File: config.mk
export PLATFORM = asap7
export DESIGN_NAME = ula_multiciclo
export DESIGN_NICKNAME = d
export VERILOG_FILES = /design/src/rtl/ula_multiciclo_pkg.sv /design/src/rtl/ula_multiciclo_iterativa.sv /design/src/rtl/ula_multiciclo.sv
export SDC_FILE = /design/constraint.sdc
export NUM_CORES = 1
export LEC_CHECK = 0
export ABC_AREA = 1
export ABC_CLOCK_PERIOD_IN_PS = 920
export BUFFER_PORTS_ARGS = -buffer_cell BUFx2_ASAP7_75t_R
export CELL_PAD_IN_SITES_DETAIL_PLACEMENT = 0
export CELL_PAD_IN_SITES_GLOBAL_PLACEMENT = 2
export CORE_MARGIN = 1.5
export CORE_UTILIZATION = 40
export CORNER = TC
export DETAILED_ROUTE_END_ITERATION = 8
export GPL_ROUTABILITY_DRIVEN = 0
export PLACE_DENSITY = 0.94
export SLEW_MARGIN = 20
export SYNTH_ARGS = -nofsm -noshare
export SYNTH_HDL_FRONTEND = slang
export SYNTH_SLANG_ARGS = --single-unit
File: constraint.sdc
# times in ps, capacitances in fF
create_clock -name clock -period 920 [get_ports clock]
set_clock_uncertainty 15 [all_clocks]
set_input_delay 0 -clock clock [delete_from_list [all_inputs] [get_ports clock]]
set_output_delay 0 -clock clock [all_outputs]
set_load 2 [all_outputs]
File: src/rtl/ula_multiciclo_pkg.sv
// Shared opcodes, FSM state encodings and iterative-mode type for the multi-cycle ULA.
package ula_multiciclo_pkg;

    // Opcodes presented by the decoder
    localparam logic [3:0] ULA_ADD  = 4'b0000;
    localparam logic [3:0] ULA_SUB  = 4'b0001;
    localparam logic [3:0] ULA_MULT = 4'b0010;
    localparam logic [3:0] ULA_DIV  = 4'b0011;

    // Control FSM state encodings
    localparam logic [1:0] ULA_ST_IDLE = 2'd0;
    localparam logic [1:0] ULA_ST_CALC = 2'd1;
    localparam logic [1:0] ULA_ST_DONE = 2'd2;

    // Operation carried out by the shared iterative datapath
    typedef enum logic {
        MODE_MULT = 1'b0,
        MODE_DIV  = 1'b1
    } iter_mode_t;

    // True for the opcodes that need the multi-cycle datapath
    function automatic logic is_iterative(input logic [3:0] op);
        return (op == ULA_MULT) || (op == ULA_DIV);
    endfunction

endpackage

File: src/rtl/ula_multiciclo_iterativa.sv
// Shared accumulator/shift datapath for MULT (MSB-first shift-add) and DIV
// (restoring division). Both walk the operand bits from WIDTH-1 down to 0.
// The top bit is processed on the start edge itself so that the final value
// is ready, and busy is already low, WIDTH cycles after start.
module ula_iterativa
    import ula_multiciclo_pkg::*;
#(
    parameter int WIDTH = 4
) (
    input  logic                 clock,
    input  logic                 reset,
    input  logic                 start,
    input  iter_mode_t           mode,
    input  logic [WIDTH-1:0]     a,
    input  logic [WIDTH-1:0]     b,
    output logic                 busy,
    output logic [2*WIDTH-1:0]   prod_or_qr
);

    localparam int IDX_W = (WIDTH > 1) ? $clog2(WIDTH) : 1;
    localparam int CNT_W = IDX_W + 1;
    localparam logic [IDX_W-1:0] TOP_IDX = IDX_W'(WIDTH - 1);
    localparam logic [CNT_W-1:0] TOP_CNT = CNT_W'(WIDTH - 1);

    logic [WIDTH-1:0]   a_q;
    logic [WIDTH-1:0]   b_q;
    iter_mode_t         mode_q;
    logic [2*WIDTH-1:0] acc;
    logic [CNT_W-1:0]   cnt;
    logic [CNT_W-1:0]   next_cnt;

    // One iteration for bit position idx.
    // MULT: acc = 2*acc + (b[idx] ? a : 0)
    // DIV : acc = {remainder, quotient}; shift in a[idx], subtract b when it fits
    function automatic logic [2*WIDTH-1:0] step(
        input iter_mode_t         m,
        input logic [2*WIDTH-1:0] acc_in,
        input logic [WIDTH-1:0]   opa,
        input logic [WIDTH-1:0]   opb,
        input logic [IDX_W-1:0]   idx
    );
        logic [WIDTH:0]   rem_sh;
        logic [WIDTH-1:0] quo;
        if (m == MODE_MULT) begin
            return (acc_in << 1) + (opb[idx] ? (2*WIDTH)'(opa) : '0);
        end
        rem_sh = {acc_in[2*WIDTH-1:WIDTH], opa[idx]};
        quo    = acc_in[WIDTH-1:0];
        // Divide-by-zero always "fits": quotient fills with ones, remainder tracks a
        if (rem_sh >= {1'b0, opb}) begin
            rem_sh   = rem_sh - {1'b0, opb};
            quo[idx] = 1'b1;
        end
        return {rem_sh[WIDTH-1:0], quo};
    endfunction

    assign next_cnt   = cnt - 1'b1;
    assign prod_or_qr = acc;

    // Iteration control: cnt holds the bit index last processed, WIDTH-1 down to 0
    always_ff @(posedge clock) begin
        if (reset) begin
            busy <= 1'b0;
            cnt  <= '0;
        end else if (start) begin
            busy <= 1'b1;
            cnt  <= TOP_CNT;
        end else if (busy) begin
            cnt <= next_cnt;
            if (next_cnt == '0) begin
                busy <= 1'b0;
            end
        end
    end

    // Datapath: latch operands and do the first step on start, then one step per cycle
    always_ff @(posedge clock) begin
        if (start) begin
            a_q    <= a;
            b_q    <= b;
            mode_q <= mode;
            acc    <= step(mode, '0, a, b, TOP_IDX);
        end else if (busy) begin
            acc <= step(mode_q, acc, a_q, b_q, next_cnt[IDX_W-1:0]);
        end
    end

endmodule

File: src/rtl/ula_multiciclo.sv
// Multi-cycle arithmetic unit: valid/ready in, valid/ready out.
// ADD/SUB/illegal finish in one cycle; MULT/DIV go through the shared
// iterative datapath for WIDTH cycles. Result is held until taken.
module ula_multiciclo
    import ula_multiciclo_pkg::*;
#(
    parameter int WIDTH = 4
) (
    input  logic                 clock,
    input  logic                 reset,
    input  logic                 in_valid,
    output logic                 in_ready,
    input  logic [WIDTH-1:0]     operando1,
    input  logic [WIDTH-1:0]     operando2,
    input  logic [3:0]           opcode,
    output logic                 out_valid,
    input  logic                 out_ready,
    output logic [2*WIDTH-1:0]   result,
    output logic                 err
);

    logic [1:0]         state;
    logic               accept;
    logic               start;
    iter_mode_t         mode;
    logic               busy;
    logic [2*WIDTH-1:0] prod_or_qr;

    // Zero-extended sum, carry lands in bit WIDTH
    function automatic logic [2*WIDTH-1:0] add_ext(
        input logic [WIDTH-1:0] x,
        input logic [WIDTH-1:0] y
    );
        return (2*WIDTH)'(x) + (2*WIDTH)'(y);
    endfunction

    // Magnitude of the difference, so the result never wraps
    function automatic logic [2*WIDTH-1:0] abs_diff(
        input logic [WIDTH-1:0] x,
        input logic [WIDTH-1:0] y
    );
        return (x >= y) ? (2*WIDTH)'(x - y) : (2*WIDTH)'(y - x);
    endfunction

    assign in_ready  = (state == ULA_ST_IDLE);
    assign out_valid = (state == ULA_ST_DONE);
    assign accept    = in_valid && in_ready;
    assign start     = accept && is_iterative(opcode);
    assign mode      = (opcode == ULA_DIV) ? MODE_DIV : MODE_MULT;

    ula_iterativa #(
        .WIDTH(WIDTH)
    ) u_iter (
        .clock      (clock),
        .reset      (reset),
        .start      (start),
        .mode       (mode),
        .a          (operando1),
        .b          (operando2),
        .busy       (busy),
        .prod_or_qr (prod_or_qr)
    );

    // Control FSM and output register; a reset mid-operation discards the result
    always_ff @(posedge clock) begin
        if (reset) begin
            state  <= ULA_ST_IDLE;
            result <= '0;
            err    <= 1'b0;
        end else begin
            case (state)
                ULA_ST_IDLE: begin
                    if (accept) begin
                        case (opcode)
                            ULA_ADD: begin
                                result <= add_ext(operando1, operando2);
                                err    <= 1'b0;
                                state  <= ULA_ST_DONE;
                            end
                            ULA_SUB: begin
                                result <= abs_diff(operando1, operando2);
                                err    <= 1'b0;
                                state  <= ULA_ST_DONE;
                            end
                            ULA_MULT, ULA_DIV: begin
                                err   <= (opcode == ULA_DIV) && (operando2 == '0);
                                state <= ULA_ST_CALC;
                            end
                            default: begin
                                result <= '0;
                                err    <= 1'b1;
                                state  <= ULA_ST_DONE;
                            end
                        endcase
                    end
                end
                ULA_ST_CALC: begin
                    if (!busy) begin
                        result <= prod_or_qr;
                        state  <= ULA_ST_DONE;
                    end
                end
                ULA_ST_DONE: begin
                    if (out_ready) begin
                        state <= ULA_ST_IDLE;
                    end
                end
                default: state <= ULA_ST_IDLE;
            endcase
        end
    end

endmodule
# [Yosys cells after proc, flatten, opt, wreduce, memory -nomap -nowiden]
# Cells that the tools add are included.
[totals] reg_bits=32 inputBits=16 output_inout_bits=11 word_cells=92
[op_classes] addsub=7 magnitude_cmp=5 eq_ne=9 muxes=40 bitwise_logic=1 reduce_logical=19
[ops] cell="$mux 8" count=9
[ops] cell="$pmux 8 s3" count=1
[ops] cell="$mux 4" count=5
[ops] cell="$pmux 8 s2" count=1
[ops] cell="$mux 1" count=13
[ops] cell="$mux 2" count=6
[ops] cell="$sub 4x4->5" count=2
[ops] cell="$add 8x8->8" count=1
[ops] cell="$eq 4x2->1 const B" count=2
[ops] cell="$logic_not 4->1" count=2
[ops] cell="$pmux 2 s3" count=1
[ops] cell="$reduce_or 2->1" count=3
[ops] cell="$add 4x4->5" count=1
[ops] cell="$ge 5x4->1" count=1
[ops] cell="$bmux 1 s2" count=2
[ops] cell="$eq 4x1->1 const B" count=1
[ops] cell="$ge 1x4->1" count=1
[ops] cell="$ge 4x4->1" count=1
[ops] cell="$logic_and 1x1->1" count=4
[ops] cell="$ne 2x1->1 const B" count=2
[ops] cell="$ne 2x2->1 const B" count=2
[ops] cell="$or 4x4->4" count=1
[ops] cell="$reduce_and 2->1" count=2
[ops] cell="$reduce_and 4->1" count=1
[ops] cell="other kinds (15)" count=16

# [Logic depth before layout (Yosys ltp)]
# Gate-level depths: netlist of the first run.
[logic_depth] depth_word=10 ltp_mapped=13 ltp_nobuf=12

# [By module]
# Synthesis of the first run repeated with hierarchy kept, for this count alone.
[hier_totals] cells_unflattened=362 area_unflattened_um2=41.611
[by_module_without_submodules] mod="ula_iterativa" n_inst=1 cells_each=221 area_each_um2=26.361 seq_area_each_um2=6.124
[by_module_without_submodules] mod="ula_multiciclo" n_inst=1 cells_each=141 area_each_um2=15.251 seq_area_each_um2=3.208

# [Least setup slack after synthesis of the first run]
# Ideal clock, no wire load.
[synth_timing] kind="reg-to-reg" start="register u_iter.cnt[1]" end="register u_iter.acc[2], in the netlist u_iter.prod_or_qr[2]" setup_ps=20.1 arrival_time_ps=300.6 t_required_ps=884.9 path_slack_ps=584.3 path_stages_with_launch=12 n_path_buf=1 synth_period_minus_slack_ps=335.7 path_cell_list="DFFHQNx1 > BUFx12f > NAND2x2 > NOR2x2 > NOR2x2 > AOI21x1 > NAND2x1 > INVx1 > FAx1 > NAND2x1 > AO32x1 > AO21x1"
[synth_between] elab_chain_len=10 word_cells_on_any_way=21 cone_classes="add/sub: 2; order compare: 3; mux: 12; bitwise: 1; reduce/logical: 3"
[synth_lines] element="start: declaration" line="ula_multiciclo_iterativa.sv:29" source="logic [CNT_W-1:0] cnt;"
[synth_lines] element="start signal: assignment" line="ula_multiciclo_iterativa.sv:69" source="cnt <= next_cnt;"
[synth_lines] element="$sub 3x1->3 (*)" line="ula_multiciclo_iterativa.sv:57" source="assign next_cnt = cnt - 1'b1;"
[synth_lines] element="parallel branches: the longest is 9 deep, another holds $add 8x8->8"
[synth_lines] element="end signal: assignment" line="ula_multiciclo_iterativa.sv:82" source="acc <= step(mode, '0, a, b, TOP_IDX);"
[synth_lines] element="end signal: assignment" line="ula_multiciclo_iterativa.sv:84" source="acc <= step(mode_q, acc, a_q, b_q, next_cnt[IDX_W-1:0]);"
[synth_lines] element="end: declaration" line="ula_multiciclo_iterativa.sv:28" source="logic [2*WIDTH-1:0] acc;"
# Every way passes the cells marked *. The select of a mux whose other input is x is not followed.
# A chain may end at the register's enable or synchronous reset.

# [Worst setup path in the final report of the first run]
[layout_timing] start="register u_iter.cnt[0]" end="register u_iter.acc[2], in the netlist u_iter.prod_or_qr[2]"
# The elaborated chain is that of the path after synthesis.

==> flow_summary.ini, run 1 <==
[synth]
synthTopCellsByArea = DFFHQNx1 24%, NOR2x1 9.3%, AO21x1 7.0%, INVx1 6.9%, OAI21x1 6.3%
synth-seq-cells = 32
synth_cell_types = 33
synth_top_area_share_pct = 24.1
synth_ff_type = DFFHQNx1
syn_area_um2 = 38.7
synth_area_leader_cell = DFFHQNx1
avgSynthCellArea_um2 = 0.113
yosysWarningCount = 1
synth-async-reset-ratio_pct = 0
ys_seq_area_share_pct = 24.1
synth_nets = 363
synthCells = 343

[timing]
tns_ps = 0
worstMarginPinSlew_ps = 156
slew_headroom_pct = 51.1
rsz0062_at_grt = no
fin_crit_ps = 405
period_share_pct = 44.0
setup_viol = 0
drv_slew = 0
timing.fmax_mhz = 2470
finalHoldViolCount = 0

[floorplan]
initial_core_util_pct = 41.9
ios = 27
dieArea_um2 = 165
rows = 35
die_x_um = 12.8
core-area_um2 = 92.4
fp.dieH_um = 12.8

[clock_network]
cts_buffers = 5
clock_sinks = 32
htreeDepth = 2
clock_latency_ps = 52
clk_pin_slew_ps = 32
cts_resized = 0
clock-root-buffer = BUFx2
cts_tree = done
clockBufferDepth = 2

[grt]
grt_pass1_wl_um = 1340
grt_max_degree = 15
grt_overflow = 0
track_usage_pct = 6.19
grt_pass1_vias = 2794

[power]
p_seq_share_pct = 37.1
power_per_cell_area_nw_per_um2 = 4280
p_comb_share_pct = 49.8
net-switching-power_mw = 0.0822
vdd_drop_max_v = 0.00139
pwr-share-clk_pct = 13.0
p_total_mw = 0.191
intPower_mw = 0.109
p_leak_nw = 35.6
p_sw_share_pct = 42.9

[critical_path]
criticalPathCategory = register to register
crit_path_max_incr_delay_ps = 123
path_cells = INVx8 -> NAND2x2 -> NOR2x2 -> NOR2x2 -> AOI21x1 -> NAND2x1 -> INVx1 -> FAx1 -> NAND2x1 -> AO32x1 -> AO21x1
crit_fanout = 9
required_ps = 949
setup.worst_path.start_class = register
worstPathArrival_ps = 434
cp_slowest_cell = DFFHQNx1
setup.worst_path.end_class = register

[cells_and_area]
nNetsFinal = 420
final_layout_size_suffix_gt1_share_pct = 31.2
n_fill_cell = 516
synthToLayoutAreaGrowth_pct = 15.4
seq_area_um2 = 9.33
multi_input_area_um2 = 25.4
antenna_cells = 0

[drt]
drt-initial-drc-count = 41
drt-pass1-iter-count = 4
top_layer_used = M5
wl_m4_um = 49
vias = 2920
wl_per_cell_um = 1.71
postRouteWirelength_um = 806
route.m3.wl_um = 404
drc = 0
via_per_inst = 6.20
antenna_left = 0
wl_m2_um = 327

[placed_design]
dp_hpwl_um = 640
portBuffers = 26

[run_status]
outcome = finished clean

[worst_hold_path]
hold_path_class = input pin to register

[run]
drv_cap = 0
-- state kept, by name, summed over array words and instances (netlist names) --
| register | flops |
|---|---|
| result | 8 |
| u_iter.prod_or_qr | 8 |
| u_iter.a_q | 4 |
| u_iter.b_q | 4 |
| u_iter.cnt | 3 |
| state | 2 |
| err | 1 |
| u_iter.busy | 1 |
| u_iter.mode_q | 1 |
-- cell families after synthesis --
group                      Yosys count  synth area share (%)
AOI/OAI and AO/OA                   99                  27.7
and+or+nand+nor                    124                  31.3
buffers and inverters               73                  10.4
DFF                                 32                  24.1
xor gates and xnor gates             9                  3.73
adders and majority gates            6                  2.79
-- critical path, delay by kind of cell (launching register included) --
family | cells | cell delay, ps
compound gates | 3 | 63
buf+inv | 2 | 39
fa+ha+maj | 1 | 58
flops | 1 | 123
simple gates | 5 | 95
-- power by group through the flow --
stage / Sequential (mW) / Clock (mW) / Combinational [mW]
floorplan: 0.0673 / 0 / 0.0879
global placement: 0.0732 / 0 / 0.0920
detailed placement: 0.0731 / 0 / 0.0925
CTS: 0.0712 / 0.0252 / 0.0958
global route: 0.0720 / 0.0265 / 0.101
finish: 0.0711 / 0.0250 / 0.0954
-- synth_stat cells, types with 5 or more instances --
cell / count
AND2x2: 15
INVx1: 61
NOR3x1: 5
OAI21x1: 21
OA21x2: 13
NAND2x1: 27
NOR2x1: 41
DFFHQNx1: 32
AND3x1: 16
XOR2x2: 5
AO21x1: 31
AOI21x1: 20
NOR2x2: 6
BUFx2: 7
AO22x1: 5
-- final timing paths --
path	startpoint	end	slack (ps)	depth (start not counted)
min	operando1[2]	u_iter.a_q[2]	4	5
max	u_iter.cnt[0]	u_iter.prod_or_qr[2]	515	11
max reg2reg	u_iter.cnt[0]	u_iter.prod_or_qr[2]	515	11
min reg2reg	result[0]	result[0]	50	2
-- area by class of cell --
type / instances / area share [%]
multi-input cells: 238 / 56.8
flip-flops and latches: 32 / 20.9
repair buffers: 59 / 9.62
inverters: 64 / 6.66
well taps: 70 / 4.57
clock buffers: 7 / 1.34
clock inverters: 1 / 0.163
-- metal layers --
layer	up-vias	track usage, %
M1	1211	-
M2	1566	14.2
M3	121	12.5
M4	22	1.28
M5	0	1.91
M6	0	0
M7	-	0
-- placed cells by master, fill, tap and decap left out --
master    instances
AO221x1           1
AO21x1           31
INVx5             1
OA211x2           4
AOI21x1          20
INVx2             1
INVx1            61
BUFx2            64
DFFHQNx1         32
NOR3x1            5
AO32x1            1
AND3x1           16
NAND3x1           4
AOI221x1          1
FAx1              4
NAND2x2           4
INVx3             1
AO22x1            5
NAND2x1          27
NOR2x2            6
OR4x1             2
OR3x1             3
NOR2x1           41
OAI21x1          21
OR2x2             1
XNOR2x2           4
OA22x2            1
OA21x2           13
MAJx2             2
BUFx4f            2
XOR2x2            5
AOI211x1          1
INVx8             1
AND2x2           15
-- stage by stage --
step                      std cells  hold slack (ps)  cell area, um2  worst slack [ps]  util (%)
after floorplan                 343            -6.80            38.7               584         -
after global placement          430             10.7            41.6               520      45.1
after detailed placement        430             12.0            41.6               514      45.1
after CTS                       471             2.74            44.7               515      48.4
after global routing            471             2.41            44.7               499      48.4
final                           471             4.22            44.7               515      48.4
-- timing repair --
action | 4_1_cts | 5_1_grt
setup buffers | 0 | 0
endpoints found under the hold margin | 20 | 0
hold buffers | 33 | 0
Power figures use the tool's default switching activity.
==> inputs of run 2 (changes only) <==
Settings changed: ABC_AREA 1 to 0, ABC_CLOCK_PERIOD_IN_PS 920 to 370, CORE_UTILIZATION 40 to 35, PLACE_DENSITY 0.94 to 0.87.
Clock period 920 ps to 370 ps, I/O delays scaled along.
==> run 2 against run 1 <==
The flow now finishes with violations (setup timing). Non-clock buffer count rose by 13. Routed wire length grew 1.2%. Fmax is 9.1% higher. Critical path depth stayed put. Sequential share of layout area increased by 0.52 points. Flip-flop and latch count did not move. Synthesized cell count fell by 11%. Register-to-register slack lost 520 ps.
==> flow_summary.ini, run 2 <==
[worst_hold_path]
holdPathEnd = u_iter.mode_q
hold_path_depth = 5
hold_path_class = input pin to register
min_from = in_valid

[clock_network]
clock_sinks = 32
htreeDepth = 2
clockBufferDepth = 2
cts_tree = done
cts_resized = 0
clock-root-buffer = BUFx2
clk_pin_slew_ps = 31
cts_buffers = 5
clock_latency_ps = 52
cts_setup_buffers = 0

[grt]
grtUsagem4_pct = 1.20
grt_max_degree = 15
use_m3_pct = 10.9
grt_pass1_vias = 2672
track_usage_pct = 5.65
grt_overflow = 0
grt_use_m2_pct = 13.8
grt-busiest-layer = M2
grt_pass1_wl_um = 1310

[cells_and_area]
final_cell_area_um2 = 43.6
final_common_cell = BUFx2
nNetsFinal = 388
antenna_cells = 0
mostFrequentLayoutCells = 61 x BUFx2, 39 x INVx1, 32 x DFFHQNx1
final_layout_size_suffix_gt1_share_pct = 46.2
synthToLayoutAreaGrowth_pct = 18.4

[critical_path]
r2r-start = u_iter.cnt[0]
setup.worst_path.start_class = register
worstRegToRegCells = 11
crit_fanout = 9
criticalPathCategory = register to register
required_ps = 396
regToRegSetupSlack_ps = -1
setup.worst_path.end_class = register
worstPathArrival_ps = 397
worst_r2r_endpoint = u_iter.prod_or_qr[3]

[floorplan]
dieArea_um2 = 176
initial_core_util_pct = 36.1
ios = 27
core-area_um2 = 102
rows = 37
fp.dieH_um = 13.3
die_x_um = 13.3

[placed_design]
portBuffers = 26
dp_hpwl_um = 637
dpl-instance-area_um2 = 40.8

[synth]
synth_nets = 326
synthTopCellsByArea = DFFHQNx1 25%, AO21x1 5.9%, AND2x2 5.7%, OA211x2 5.1%, INVx1 4.6%
yosysWarningCount = 1
synth_ff_type = DFFHQNx1
synth_top_area_share_pct = 25.3
synth_cell_types = 39
synthCells = 306
syn_area_um2 = 36.8
synth-async-reset-ratio_pct = 0
synth-seq-cells = 32
synth_area_leader_cell = DFFHQNx1
synthTopCellsByCount = 39 x INVx1, 32 x DFFHQNx1, 25 x AO21x1
synth.most_common_cell = INVx1
ys_seq_area_share_pct = 25.3
avgSynthCellArea_um2 = 0.120

[timing]
timing.fmax_mhz = 2690
rsz0062_at_grt = yes
drv_slew = 0
slew_headroom_pct = 70.6
fin_crit_ps = 371
period_share_pct = 100
finalHoldViolCount = 0
tns_ps = -1.40
setup_viol = 1
layout_setup_ws_ps = -1.40
worstMarginPinSlew_ps = 94.1

[drt]
postRouteWirelength_um = 816
drt-initial-drc-count = 33
vias = 2891
wl_per_cell_um = 1.85
antenna_left = 0
drc = 0
drt-pass1-iter-count = 3
via_per_inst = 6.54

[power]
power_per_cell_area_nw_per_um2 = 10900
p_leak_nw = 36.9
vdd_drop_max_v = 0.00483

[run_status]
outcome = complete, but fails checks
failed_checks = setup timing

[run]
drv_cap = 0
run 2: changes by cell type after synthesis, moves of 6 or more:
cell / change
AND2x2: +9
AND3x1: -9
AO21x1: -6
AOI21x1: -14
BUFx2: +6
INVx1: -22
NAND2x1: -10
NOR2x1: -28
OA211x2: +12
OAI21x1: -15
OAI22x1: +7
OR3x1: +10
run 2: cells by family after synthesis:
logic type,after synthesis,synth area share [%]
XOR/XNOR,16,7.09
adder cells (fa/ha/maj),9,4.00
AO/OA/AOI/OAI,95,30.4
flip-flops,32,25.3
AND/OR/NAND/NOR,93,23.3
buffers and inverters,61,9.86
run 2: timing repair:
item	CTS	global route
setup endpoints to repair	1	1
endpoints found under the hold margin	28	0
pin swaps	1	0
cloned	0	0
hold buffers	30	0
run 2: routing by layer:
metal  wire length, um  part of all wire, %
M2                 364                   45
M3                 383                   47
M4                  46                  5.6
M5                  22                  2.7
M6                   0                    0
M7                   0                    0
run 2: critical path: stages, from the launching register on:
cell	delay [ps]
DFFHQNx1	59
BUFx6f	24
NAND2x1	10
OA211x2	43
OA211x2	40
FAx1	26
XOR2x2	35
XNOR2x1	20
AO21x1	20
AO32x1	31
NAND2x1	12
OA21x2	24
run 2: worst max path at each step:
stage,from,end,slack (ps)
2_1_floorplan,u_iter.cnt[0],u_iter.prod_or_qr[3],-17
3_3_place_gp,u_iter.cnt[0],u_iter.prod_or_qr[3],6
3_5_place_dp,u_iter.cnt[0],u_iter.prod_or_qr[3],2
4_1_cts,u_iter.cnt[0],u_iter.prod_or_qr[3],0.8
5_1_grt,u_iter.cnt[0],u_iter.prod_or_qr[3],-10
6_report,u_iter.cnt[0],u_iter.prod_or_qr[3],-1
run 2: layout make-up:
type	count	area, um2
clock buffers	7	0.598
fillers	543	58.4
inverters	44	2.10
multi-input cells	213	23.9
flip-flops and latches	32	9.33
well taps	74	2.16
repair buffers	72	5.54
run 2: metrics by stage:
stage                     power (mW)  utilization, %  hold WS [ps]  instances  setup slack [ps]
after floorplan                0.382               -         -6.80        306             -17.1
after global placement         0.412            40.0          12.0        405              6.22
after detailed placement       0.414            40.0          13.1        405              1.55
after CTS                      0.475            42.8         0.399        442             0.844
after global routing           0.491            42.8          1.66        442             -9.92
final                          0.474            42.8          1.61        442             -1.40
run 2: where the power goes:
part	switching, mW	leakage [nW]	internal [mW]	total [mW]
clock	0.0356	0.614	0.0236	0.0592
sequential	0.0305	7.22	0.139	0.170
combinational	0.111	29.1	0.134	0.245
==> inputs of run 3 (changes only) <==
Settings changed: CELL_PAD_IN_SITES_DETAIL_PLACEMENT 0 to not set, CELL_PAD_IN_SITES_GLOBAL_PLACEMENT 2 to not set, CORE_UTILIZATION 35 to 40, PLACE_DENSITY 0.87 to 0.71.
==> run 3 against run 2 <==
The flow now finishes without violations. Power up 1.4%. Highest routed layer unchanged. Routed wire length fell by 5.5%. Via count shrank 1.8%. Combinational power about the same.
==> flow_summary.ini, run 3 (synthesized netlist as in run 2, its figures left out) <==
[drt]
drt-pass1-iter-count = 4
drt-initial-drc-count = 41
via_per_inst = 6.45
wl_per_cell_um = 1.75
postRouteWirelength_um = 771
vias = 2840
antenna_left = 0
drc = 0

[grt]
grt_overflow = 0
track_usage_pct = 5.98
grt_pass1_wl_um = 1280
grt_max_degree = 14
grt_pass1_vias = 2680

[clock_network]
cts_tree = done
cts_resized = 0
clk_pin_slew_ps = 33
clock_latency_ps = 52
htreeDepth = 2
clock-root-buffer = BUFx2
clockBufferDepth = 2
cts_buffers = 5
cts_setup_buffers = 0
clock_sinks = 32

[placed_design]
dp_hpwl_um = 603
portBuffers = 26
dpl-instance-area_um2 = 40.6
place_ws_ps = 5.40

[worst_hold_path]
hold_path_class = input pin to register

[cells_and_area]
nNetsFinal = 389
final_common_cell = BUFx2
antenna_cells = 0
synthToLayoutAreaGrowth_pct = 18.5
mostFrequentLayoutCells = 64 x BUFx2, 39 x INVx1, 32 x DFFHQNx1
final_layout_size_suffix_gt1_share_pct = 46.5
final_cell_area_um2 = 43.7

[timing]
slew_headroom_pct = 70.5
fin_crit_ps = 366
timing.fmax_mhz = 2730
period_share_pct = 99.0
layout_setup_ws_ps = 3.60
fin_hold_ws_ps = 1.06
finalHoldViolCount = 0
worstMarginPinSlew_ps = 94.4
setup_viol = 0
rsz0062_at_grt = yes
drv_slew = 0

[power]
power_per_cell_area_nw_per_um2 = 11000
p_leak_nw = 37.0
vdd_drop_max_v = 0.00315

[floorplan]
fp.dieH_um = 12.6
initial_core_util_pct = 40.8
rows = 35
dieArea_um2 = 159
core-area_um2 = 90.3
die_x_um = 12.6
ios = 27

[critical_path]
setup.worst_path.start_class = register
worstPathArrival_ps = 393
crit_path_max_incr_delay_ps = 59
crit_fanout = 9
setup.worst_path.end_class = register
criticalPathCategory = register to register
cp_num_buf_inv = 1
critPathTopFamily = compound AO/OA/AOI/OAI gates
cp_slowest_cell = DFFHQNx1
path_cells = BUFx6f -> NAND2x1 -> OA211x2 -> OA211x2 -> FAx1 -> XOR2x2 -> XNOR2x1 -> AO21x1 -> AO32x1 -> NAND2x1 -> OA21x2
required_ps = 397

[run_status]
outcome = finished clean

[run]
drv_cap = 0
-- run 3: cell count changes in the layout (fill, tap and decap cells not counted), sizes merged --
cell	before	now
BUF	79	80
INV	44	45
-- run 3: layout make-up --
cell class,count,area [um2]
sequential,32,9.33
clock buffer,7,0.642
tap,70,2.04
inverter,44,2.10
multi-input combinational,213,23.9
timing repair buffer,73,5.60
clock inverter,1,0.0729
fill,485,46.7
-- run 3: repair_timing --
item,in CTS,in global routing
endpoints found under the hold margin,28,0
hold buffers,32,0
setup endpoints to repair,0,1
-- run 3: per-layer routing --
layer  track usage [%]  routed length [um]  up-vias
M7                   0                   0        -
M6                   0                   0        0
M5                2.02                  25        0
M4                1.23                  45       19
M3                11.4                 370      114
M2                14.4                 330     1543
M1                   -                   -     1164
-- run 3: worst paths after layout --
| kind | startpoint | end | slack (ps) | cells after the start |
|---|---|---|---|---|
| setup / recovery | u_iter.cnt[0] | u_iter.prod_or_qr[3] | 4 | 11 |
| hold / removal | operando1[1] | u_iter.prod_or_qr[1] | 1 | 4 |
| setup reg to reg | u_iter.cnt[0] | u_iter.prod_or_qr[3] | 4 | 11 |
| hold reg to reg | result[4] | result[4] | 43 | 1 |
-- run 3: worst reg2reg max path: cells and delay by family (launching register included) --
| family | cells | stage delay [ps] |
|---|---|---|
| xor+xnor | 2 | 54 |
| fa+ha+maj | 1 | 25 |
| compound gates | 5 | 159 |
| buf+inv | 1 | 24 |
| flops | 1 | 59 |
| simple gates | 2 | 21 |
-- run 3: power breakdown --
part / internal, mW / total [mW] / switching (mW)
Combinational: 0.134 / 0.245 / 0.111
Sequential: 0.139 / 0.170 / 0.0306
Clock: 0.0288 / 0.0658 / 0.0370
Total: 0.301 / 0.480 / 0.179
-- run 3: through the flow --
stage	cells	setup TNS, ps	power (mW)	util, %
5_1_grt	440	-3.57	0.497	48.3
3_3_place_gp	400	0	0.410	45.0
4_1_cts	440	0	0.480	48.3
2_1_floorplan	306	-17.1	0.382	-
3_5_place_dp	400	0	0.412	45.0
6_report	440	0	0.480	48.3
